## src/rtl/queue_server_dispatch.sv

```systemverilog
// Teller-side queue consumer: latches desk presses, grants round-robin, pulses a queue decrement, announces the call.
// Optional announce chime is enabled by defining QUEUE_CHIME_EN; otherwise chime is tied low.
module queue_server_dispatch #(
  parameter int NTELLER    = 4,
  parameter int ANN_CYCLES = 8,
  parameter int TICKET_MAX = 15
) (
  input  logic               clk,
  input  logic               reset,
  input  logic [NTELLER-1:0] next_btn,
  input  logic               empty_flag,
  output logic               serve_pulse,
  output logic [3:0]         serving_num,
  output logic [1:0]         serving_teller,
  output logic               call_active,
  output logic [NTELLER-1:0] pending,
  output logic               chime
);

  localparam int CW = (ANN_CYCLES > 1) ? $clog2(ANN_CYCLES) : 1;
  localparam logic [CW-1:0] ANN_LAST = CW'(ANN_CYCLES - 1);

  typedef enum logic [1:0] {IDLE, GRANT, ANNOUNCE} state_t;

  state_t             state;
  logic [NTELLER-1:0] btn_q;
  logic [1:0]         last_grant;
  logic [CW-1:0]      ann_cnt;

  logic [NTELLER-1:0] rise;
  logic [NTELLER-1:0] clr;
  logic [1:0]         pick;
  logic               found;
  logic [2:0]         idx;
  logic [3:0]         next_num;

  assign rise     = next_btn & ~btn_q;
  assign next_num = (serving_num >= 4'(TICKET_MAX)) ? 4'd1 : serving_num + 4'd1;

  // Search starts one past the last granted desk so every desk gets a fair turn.
  always_comb begin
    pick  = last_grant;
    found = 1'b0;
    idx   = '0;
    for (int k = 1; k <= NTELLER; k++) begin
      idx = {1'b0, last_grant} + 3'(k);
      if (idx >= 3'(NTELLER)) idx = idx - 3'(NTELLER);
      if (!found && pending[idx[1:0]]) begin
        pick  = idx[1:0];
        found = 1'b1;
      end
    end
  end

  always_comb begin
    clr = '0;
    if (state == GRANT && found) clr[pick] = 1'b1;
  end

  always_ff @(posedge clk or posedge reset) begin
    if (reset) begin
      state          <= IDLE;
      btn_q          <= '0;
      last_grant     <= 2'(NTELLER - 1);
      ann_cnt        <= '0;
      pending        <= '0;
      serve_pulse    <= 1'b0;
      serving_num    <= 4'd0;
      serving_teller <= 2'd0;
      call_active    <= 1'b0;
    end else begin
      btn_q       <= next_btn;
      serve_pulse <= 1'b0;
      // A new rise on the desk being granted wins over the clear.
      pending     <= (pending & ~clr) | rise;
      case (state)
        IDLE: begin
          if (|pending && !empty_flag) state <= GRANT;
        end
        GRANT: begin
          if (found) begin
            serving_teller <= pick;
            last_grant     <= pick;
            serving_num    <= next_num;
            serve_pulse    <= 1'b1;
            call_active    <= 1'b1;
            ann_cnt        <= '0;
            state          <= ANNOUNCE;
          end else begin
            state <= IDLE;
          end
        end
        ANNOUNCE: begin
          if (ann_cnt == ANN_LAST) begin
            call_active <= 1'b0;
            state       <= IDLE;
          end else begin
            ann_cnt <= ann_cnt + CW'(1);
          end
        end
        default: state <= IDLE;
      endcase
    end
  end

`ifdef QUEUE_CHIME_EN
  always_ff @(posedge clk or posedge reset) begin
    if (reset) begin
      chime <= 1'b0;
    end else if (state == GRANT && found) begin
      chime <= 1'b1;
    end else if (state == ANNOUNCE && ann_cnt != ANN_LAST) begin
      chime <= ~chime;
    end else begin
      chime <= 1'b0;
    end
  end
`else
  assign chime = 1'b0;
`endif

endmodule

```

## config.mk

```make
export PLATFORM = ihp-sg13g2
export DESIGN_NAME = queue_server_dispatch
export DESIGN_NICKNAME = d
export VERILOG_FILES = /design/src/rtl/queue_server_dispatch.sv
export SDC_FILE = /design/constraint.sdc
export NUM_CORES = 1
export LEC_CHECK = 0
export BUFFER_PORTS_ARGS = -buffer_cell sg13g2_buf_2
export CORE_AREA = 18 18 81 84
export CTS_BUF_LIST = sg13g2_buf_2 sg13g2_buf_4 sg13g2_buf_8
export DETAILED_ROUTE_END_ITERATION = 7
export DIE_AREA = 0 0 99 102
export GPL_TIMING_DRIVEN = 0
export HOLD_SLACK_MARGIN = 0.06
export PLACE_DENSITY_LB_ADDON = 0.12
export RECOVER_POWER = 100
export SYNTH_ARGS = -nofsm -noshare
export SYNTH_HDL_FRONTEND = slang
export SYNTH_SLANG_ARGS = --single-unit
export TNS_END_PERCENT = 30
```

## constraint.sdc

```tcl
create_clock -name clk -period 2.9 [get_ports clk]
set_input_delay 0.725 -clock clk [delete_from_list [all_inputs] [get_ports clk]]
set_output_delay 0.725 -clock clk [all_outputs]
set_load 0.005 [all_outputs]
```

==> results.cfg, run 1 <==
[run_status]
status = complete, no violations

[die]
core_um2 = 4010
rows = 17
die_w_um = 99
taps = 0
die_area_um2 = 10100
fp.dieH_um = 102
io_pins = 20
start_util_pct = 46.8

[timing]
rsz0062_at_grt = no
timing.slew.headroom_pct = 91.1
finalHoldViolations = 0
setup_tns_ns = 0
clock_skew_ns = 0.00146
fin_crit_sh_pct = 50.5
setup_viol = 0
period_needed_ns = 1.47
slew_violations = 0
fmax_mhz = 683
drv_fanout = 0
worst_pin_slew_ns = 0.223

[clock_network]
cts_sinks = 23
postCtsSetupBuffers = 0
tritoncts = built
cts_made_buffers = 5
clk_latency_ns = 0.20
path_clk_slew_ns = 0.06
htree_levels = 2
root_buffer = buf_2
hold_buffers = 0
cts_resized = 0
clockBufferDepth = 2

[logic_synthesis]
ys_warn_count = 1
synth_top_area_share_pct = 60.0
synth_fp_nets = 106
synth_area_um2 = 1880
avgSynthCellArea_um2 = 19.0
dominantRegCellSynth = dfrbpq_1
synth_top_cells_by_area = dfrbpq_1 60%, a21oi_1 4.3%, a21o_1 3.4%
yosys-top-cells-count = 23 x dfrbpq_1, 9 x a21oi_1, 7 x o21ai_1, 6 x inv_1, 6 x nor2_1
synth_seq_cells = 23
ys_seq_area_share_pct = 60.0
yosysMostFrequentCell = dfrbpq_1
ys_types = 29
yosys.area.top_type = dfrbpq_1
syn_inst = 99

[route]
drt-initial-drc-count = 66
viasPerCell = 6.14
route.detailed.drc = 0
ant_nets = 0
drtPass1Iterations = 4
wl_per_cell_um = 23.8
wl_mm = 3.07
vias = 792

[critical_path]
rr_endpoint = ann_cnt[1]$_DFFE_PP0P_
crit_path_start = pending[0]$_DFF_PP0_
cp-endpoint = ann_cnt[1]$_DFFE_PP0P_
r2r_start = pending[0]$_DFF_PP0_
worst_path_most_repeated_cell = buf_1
required_ns = 2.99
ff2ff_setup_slack_ns = 1.43
cp_max_fo = 8
cp-start-kind = register
crit_chain = or4_1, nand2_1, buf_1, inv_1, buf_1, buf_1, o21ai_1, a21o_1
criticalPathCategory = reg -> reg
cp_slowest_cell = or4_1
cp_data_arrival_time_ns = 1.55
cpPeakStageDelay_ns = 0.25
timing.reg2reg.worst_path_depth = 8
critPathCaptureType = register

[global_routing]
overflow = 0
antenna_found_initial = 0
first_global_vias = 852
grt_use_total_pct = 4.87
grt_max_degree = 9
grt_pass1_wl_mm = 5.22

[final_layout]
nets = 137
diodes = 0
fin_area_um2 = 2080
drive_gt1_share_pct = 8.53
areaGrowthSynthToFinish_pct = 10.8

[place]
place_hpwl_mm = 2.35
place.gp.congestion = 0.465
place_area_um2 = 2080
port_buffers = 18

[power_and_ir_drop]
swShare_pct = 26.3
p_sw_mw = 0.261
p_int_mw = 0.729
power.density_cell_area_nw_per_um2 = 476
pwr-share-clk_pct = 10.1
leakage_nw = 126
combPwrFrac_pct = 24.9
ir_worst_vdd_mv = 3.25
p_seq_share_pct = 65.0

[hold_path]
hp-start = state[0]$_DFFE_PP0P_
hold_class = reg -> reg

[job]
maxCapViolations = 0
[layout by cell type, fill, tap and decap left out]
cell and instances:
a21o_1 5, a21oi_1 9, a221oi_1 2, and2_1 4, and3_1 2, buf_1 24, buf_2 7, dfrbpq_1 23
inv_1 8, nand2_1 4, nand2b_1 4, nand2b_2 1, nand3_1 4, nand4_1 1, nor2_1 6, nor2b_1 3
nor2b_2 1, nor3_1 3, nor4_1 3, o21ai_1 7, or2_2 1, or3_1 1, or3_2 1, or4_1 1
tielo 1, xnor2_1 2, xor2_1 1
[worst max-delay path: cells and delay by family (launching register included)]
kind	cells	cell delay, ns
compound gates	2	0.24
buf+inv	4	0.55
flops	1	0.24
simple gates	2	0.32
[cells by family (layout without fill, tap and decap cells)]
kind of cell / after synthesis / in the layout / synth area share, %
AND/OR/NAND/NOR: 40 / 40 / 20.7
AO/OA/AOI/OAI: 23 / 23 / 12.7
flip-flops: 23 / 23 / 60.0
buffers and inverters: 9 / 39 / 3.96
XOR/XNOR: 3 / 3 / 2.32
other: 1 / 1 / 0.386
[cell type report]
cell class	instances	area [µm²]
Clock buffer	5	45.4
Multi-Input combinational cell	66	666
Fill cell	236	1930
Buffer	2	14.5
Inverter	7	38.1
Sequential cell	23	1130
Tie cell	1	7.26
Clock inverter	1	5.44
Timing Repair Buffer	24	178
[routing by layer]
metal	vias up	share of wire, %	routed length (µm)	track usage, %
Metal4	0	3.4	105	0.188
Metal5	-	0	0	0
Metal1	420	-	-	-
Metal2	360	58	1760	13.4
Metal3	12	39	1200	6.65
[power groups by stage]
stage,Sequential (mW),Clock [mW],Combinational (mW)
3_5_place_dp,0.652,0,0.278
2_1_floorplan,0.639,0,0.175
4_1_cts,0.645,0.102,0.279
6_report,0.644,0.0997,0.247
5_1_grt,0.657,0.115,0.287
3_3_place_gp,0.648,0,0.267
[stage by stage]
step	total power [mW]	cells	setup WS, ns	util [%]	hold WS, ns
3_5_place_dp	0.930	123	1.51	52.0	0.265
2_1_floorplan	0.814	99	1.58	-	0.247
4_1_cts	1.03	129	1.50	53.3	0.287
3_3_place_gp	0.915	117	1.35	50.9	0.266
5_1_grt	1.06	129	1.28	51.9	0.304
6_report	0.990	129	1.43	51.9	0.282
[state kept, by name (all words and copies together), names as in the netlist]
| signal | count |
|---|---|
| serving_teller | 2 |
| call_active | 1 |
| btn_q | 4 |
| pending | 4 |
| ann_cnt | 3 |
| serve_pulse | 1 |
| last_grant | 2 |
| serving_num | 4 |
| state | 2 |
[worst min-delay path by stage]
stage	endpoint	slack, ns	depth (start not counted)
final	state[0]$_DFFE_PP0P_	0.28	1
after global routing	state[0]$_DFFE_PP0P_	0.30	1
after CTS	state[0]$_DFFE_PP0P_	0.29	1
after detailed placement	state[0]$_DFFE_PP0P_	0.27	1
after global placement	state[0]$_DFFE_PP0P_	0.27	1
after floorplan	state[0]$_DFFE_PP0P_	0.25	1
No activity file was read; power rests on OpenSTA's default activity.
==> inputs of run 2 (changes only) <==
- ABC_AREA: default -> 1
- CORE_AREA: 18 18 81 84 -> default
- CORE_MARGIN: default -> 18
- CORE_UTILIZATION: default -> 52
- DIE_AREA: 0 0 99 102 -> default
- clock period: 2.9 -> 1.3 ns (I/O delays scaled with it)
==> run 2 against run 1 <==
Die area increased by 1.5%. Non-clock buffer count increased by 22. Clock skew is 0.0020 ns higher. Total power grew to 3.3 times the previous value. Critical path type unchanged. Final cell count grew 52%. Cell area up 31%. Setup slack worse by 1.4 ns. Sequential power is 120% higher. Largest cell class unchanged. Combinational power rose to 6.7 times the previous value.
==> results.cfg, run 2 <==
[run_status]
status = complete, no violations

[critical_path]
worst_path_most_repeated_cell = buf_8
ff2ff_setup_slack_ns = 0.02
r2r_start = last_grant[0]$_DFFE_PP1P_
cp_data_arrival_time_ns = 1.37
criticalPathCategory = reg -> reg
rr_endpoint = pending[1]$_DFF_PP0_
critPathCaptureType = register
timing.reg2reg.worst_path_depth = 12
cp_max_fo = 8
cpPeakStageDelay_ns = 0.21
crit_path_start = last_grant[0]$_DFFE_PP1P_
required_ns = 1.39
crit_chain = buf_8, buf_16, nor2_2, nor3_2, nor2_2, a21oi_2, buf_8, a21oi_2, buf_8, nand3_1, nand2_1, nand2_1
cp_slowest_cell = dfrbpq_2
cp-start-kind = register

[timing]
fmax_mhz = 781
clock_skew_ns = 0.00341
setup_viol = 0
rsz0062_at_grt = yes
period_needed_ns = 1.28
slew_violations = 0
setup_tns_ns = 0
fin_ws_ns = 0.0191
fin_crit_sh_pct = 98.5
worst_pin_slew_ns = 0.229
timing.hold.ws_ns = 0.209
drv_fanout = 0
timing.slew.headroom_pct = 90.9
finalHoldViolations = 0

[final_layout]
final_util_pct = 65.3
nets = 204
fin_area_um2 = 2720
areaGrowthSynthToFinish_pct = 22.9
layout_commonest_cell = buf_1
drive_gt1_share_pct = 20.9
final_cells = 196
reg_top3 = btn_q: 4 flops, pending: 4 flops, serving_num: 4 flops
seq_area_um2 = 1130
diodes = 0
fillCellCount = 220
most-common-layout-cells = 36 x buf_1, 35 x nand2_1, 22 x dfrbpq_1, 13 x nand2_2
multi_input_area_um2 = 989

[clock_network]
path_clk_slew_ns = 0.07
htree_levels = 2
clk_latency_ns = 0.20
root_buffer = buf_2
hold_buffers = 0
cts_sinks = 23
clockBufferDepth = 2
tritoncts = built
cts_made_buffers = 5

[logic_synthesis]
yosys.area.top_type = dfrbpq_1
ys_types = 25
dominantRegCellSynth = dfrbpq_1
avgSynthCellArea_um2 = 15.3
synth_fp_nets = 152
synth_top_area_share_pct = 50.9
synth_seq_cells = 23
synth_top_cells_by_area = dfrbpq_1 51%, nand2_1 12%, nand2_2 4.9%
synth_area_um2 = 2210
ys_seq_area_share_pct = 50.9
ys_warn_count = 1
yosysMostFrequentCell = nand2_1
syn_inst = 145
yosys-top-cells-count = 38 x nand2_1, 23 x dfrbpq_1, 13 x nor2_1, 10 x inv_1, 10 x nand2_2

[power_and_ir_drop]
design_power_total_mw = 3.28
leakage_nw = 107
ir_worst_vdd_mv = 16.0
power.density_cell_area_nw_per_um2 = 1210

[global_routing]
grt_pass1_wl_mm = 6.62
grt_use_total_pct = 5.85
antenna_found_initial = 0
first_global_vias = 1061
grt_max_degree = 9
overflow = 0

[route]
ant_nets = 0
wl_per_cell_um = 21.4
drtPass1Iterations = 4
viasPerCell = 5.51
vias = 1079
route.detailed.drc = 0
drt-initial-drc-count = 72
wl_mm = 4.20

[die]
rows = 17
start_util_pct = 53.2
io_pins = 20
taps = 0
die_area_um2 = 10300
core_um2 = 4160
fp.dieH_um = 101
die_w_um = 101

[place]
place.gp.congestion = 0.490
port_buffers = 18
place_hpwl_mm = 2.92
place_area_um2 = 2420
place_inst = 169
pre_cts_slack_ns = -0.357

[hold_path]
holdPathEnd = btn_q[2]$_DFF_PP0_
hp-start = next_btn[2]
hold_class = in -> reg
hold_depth = 1

[job]
maxCapViolations = 0
run 2: cell types whose count changed after synthesis, sizes merged, moves of 4 or more:
cell,before,now
inv,7,11
nor2,6,14
nand2,4,48
nand3,4,9
run 2: cells by family after synthesis:
family / synth area share (%)
compound gates: 6.97
simple gates: 32.6
flops: 50.9
buf+inv: 5.25
xor+xnor: 3.93
other cells: 0.328
run 2: power breakdown:
| group | switching [mW] | internal (mW) |
|---|---|---|
| Clock | 0.148 | 0.0794 |
| Sequential | 0.134 | 1.27 |
| Combinational | 0.865 | 0.781 |
| Total | 1.15 | 2.13 |
run 2: worst max path at each step:
stage	slack, ns	end	depth (start not counted)
2_1_floorplan	0.24	serving_teller[0]$_DFFE_PP0P_	10
3_3_place_gp	0.12	pending[3]$_DFF_PP0_	10
3_5_place_dp	-0.36	serving_num[0]$_DFFE_PP0P_	12
4_1_cts	0.0003	pending[2]$_DFF_PP0_	12
5_1_grt	-0.09	pending[2]$_DFF_PP0_	11
6_report	0.02	pending[1]$_DFF_PP0_	12
run 2: repair_timing:
action                     4_1_cts  5_1_grt
setup endpoints to repair       17       16
pin swaps                        7       10
resized for setup                9       12
setup buffers                    7       15
run 2: worst max-delay path, delay by kind of cell, from the launching register on:
| family | cells | cell delay, ns |
|---|---|---|
| AND/OR/NAND/NOR | 6 | 0.40 |
| AO/OA/AOI/OAI | 2 | 0.22 |
| flip-flops | 1 | 0.21 |
| buffers and inverters | 4 | 0.36 |
run 2: layer usage:
layer / global-route usage (%) / up-vias / routed length, µm
Metal3: 7.71 / 28 / 1600
Metal4: 0.0473 / 0 / 135
Metal5: 0 / - / 0
Metal1: - / 577 / -
Metal2: 17.0 / 474 / 2460
run 2: layout make-up:
| cell class | instances | area share (%) |
|---|---|---|
| sequential | 23 | 41.5 |
| clock buffer | 5 | 1.67 |
| inverter | 11 | 2.40 |
| multi-input combinational | 107 | 36.4 |
| tie | 1 | 0.267 |
| clock inverter | 1 | 0.200 |
| timing repair buffer | 45 | 15.6 |
| buffer | 3 | 2.00 |
==> inputs of run 3 (changes only) <==
==> constraint.sdc (replaced) <==
create_clock -name clk -period 1.3 [get_ports clk]
set_input_delay 0.13 -clock clk [delete_from_list [all_inputs] [get_ports clk]]
set_output_delay 0.13 -clock clk [all_outputs]
set_load 0.005 [all_outputs]
==> run 3 against run 2 <==
Fmax is 1.3% lower. Sequential power about the same. Hold slack got worse by 0.10 ns. Sequential cell count unchanged. Critical path depth unchanged. Largest cell class unchanged. Core utilization up 2.4 points. Combinational power grew 5%. Critical path type unchanged. Global-route usage up 0.12 points. Total power grew 2.8%. Critical endpoint is now pending[0]$_DFF_PP0_.
==> results.cfg, run 3 (synthesized netlist as in run 2, its figures left out) <==
[run_status]
status = complete, no violations

[route]
wl_mm = 4.29
ant_nets = 0
drt-initial-drc-count = 79
viasPerCell = 5.54
drtPass1Iterations = 4
wl_per_cell_um = 21.1
vias = 1124
route.detailed.drc = 0

[clock_network]
path_clk_slew_ns = 0.07
tritoncts = built
cts_made_buffers = 5
root_buffer = buf_2
htree_levels = 2
clk_latency_ns = 0.20
clockBufferDepth = 2
cts_sinks = 23

[global_routing]
grt_max_degree = 9
overflow = 0
first_global_vias = 1086
grt_pass1_wl_mm = 6.78
antenna_found_initial = 0
grt_use_total_pct = 5.97

[timing]
setup_viol = 0
period_needed_ns = 1.30
timing.slew.headroom_pct = 90.9
finalHoldViolations = 0
setup_tns_ns = 0
worst_pin_slew_ns = 0.228
rsz0062_at_grt = yes
slew_violations = 0
fin_crit_sh_pct = 99.9
fmax_mhz = 770
drv_fanout = 0
fin_ws_ns = 0.00166
clock_skew_ns = 0.00249

[die]
start_util_pct = 53.2
io_pins = 20
core_um2 = 4160
taps = 0
rows = 17
die_area_um2 = 10300
die_w_um = 101
fp.dieH_um = 101

[place]
place.gp.congestion = 0.490
place_area_um2 = 2420
port_buffers = 18
pre_cts_slack_ns = -0.357
place_hpwl_mm = 2.92
place_inst = 169

[critical_path]
cp_slowest_cell = dfrbpq_2
path_delay_family = buffers and inverters
criticalPathCategory = reg -> reg
critical_path_buf_inv_count = 4
cp_max_fo = 8
cp_data_arrival_time_ns = 1.39
crit_chain = buf_8, buf_16, xnor2_1, nand2_2, nand2_2, a21oi_2, buf_8, xnor2_1, buf_1, nand3_1, nand2_1, nand2_1
cpPeakStageDelay_ns = 0.21
critPathCaptureType = register
cp-start-kind = register
required_ns = 1.40

[hold_path]
hold_class = in -> reg

[final_layout]
fillCellCount = 212
diodes = 0
layout_commonest_cell = buf_1
reg_top3 = btn_q: 4 flops, pending: 4 flops, serving_num: 4 flops
drive_gt1_share_pct = 22.7
nets = 211
areaGrowthSynthToFinish_pct = 27.4
most-common-layout-cells = 36 x buf_1, 34 x nand2_1, 22 x dfrbpq_1, 14 x nand2_2, 14 x buf_2
fin_area_um2 = 2820
final_cells = 203

[power_and_ir_drop]
ir_worst_vdd_mv = 16.3
leakage_nw = 103
power.density_cell_area_nw_per_um2 = 1200
design_power_total_mw = 3.37

[job]
maxCapViolations = 0
run 3: where the power goes:
| part | switching, mW | internal [mW] | total [mW] |
|---|---|---|---|
| registers | 0.135 | 1.27 | 1.41 |
| logic | 0.896 | 0.840 | 1.74 |
| clock network | 0.150 | 0.0794 | 0.230 |
| total | 1.18 | 2.19 | 3.37 |
run 3: worst paths after layout:
kind                                                    start                       endpoint  slack [ns]  cells after the start
worst max-delay path                last_grant[0]$_DFFE_PP1P_           pending[0]$_DFF_PP0_       0.002                     12
worst min-delay path                               empty_flag           state[0]$_DFFE_PP0P_        0.11                      3
worst max register to register      last_grant[0]$_DFFE_PP1P_           pending[0]$_DFF_PP0_       0.002                     12
worst min register to register  serving_teller[1]$_DFFE_PP0P_  serving_teller[1]$_DFFE_PP0P_        0.30                      2
max in group asynchronous                               reset             btn_q[1]$_DFF_PP0_        0.70                      4
min in group asynchronous                               reset  serving_teller[1]$_DFFE_PP0P_        0.31                      3
run 3: worst min-delay path, stage by stage:
cell	delay, ns
buf_2	0.05
nor3_1	0.03
and2_1	0.07
run 3: repair_timing:
item	CTS	global route
cloned	0	0
pin swaps	7	8
resized for setup	9	15
setup buffers	7	17
endpoints found under the hold margin	4	0
endpoints found under the setup margin	17	16
hold buffers	4	0
run 3: layout make-up:
class / instances / area (µm²) / share of cell area, %
repair buffers: 52 / 517 / 18.3
inverters: 11 / 65.3 / 2.32
flip-flops and latches: 23 / 1130 / 40.0
clock buffers: 5 / 45.4 / 1.61
multi-input cells: 107 / 996 / 35.3
plain buffers: 3 / 54.4 / 1.93
clock inverters: 1 / 5.44 / 0.193
tie cells: 1 / 7.26 / 0.257
run 3: metal layers:
metal	share of wire (%)	global-route usage (%)	vias to the layer above	wire length, µm
Metal1	-	-	589	-
Metal2	56	17.2	495	2390
Metal3	38	7.95	40	1640
Metal4	6.0	0.0473	0	259
Metal5	0	0	-	0
run 3: stage by stage:
stage / hold WS, ns / utilization, %
after floorplan: 0.162 / -
after global placement: 0.227 / 57.1
after detailed placement: 0.229 / 58.1
after CTS: 0.105 / 62.9
after global routing: 0.0779 / 67.7
final: 0.105 / 67.7
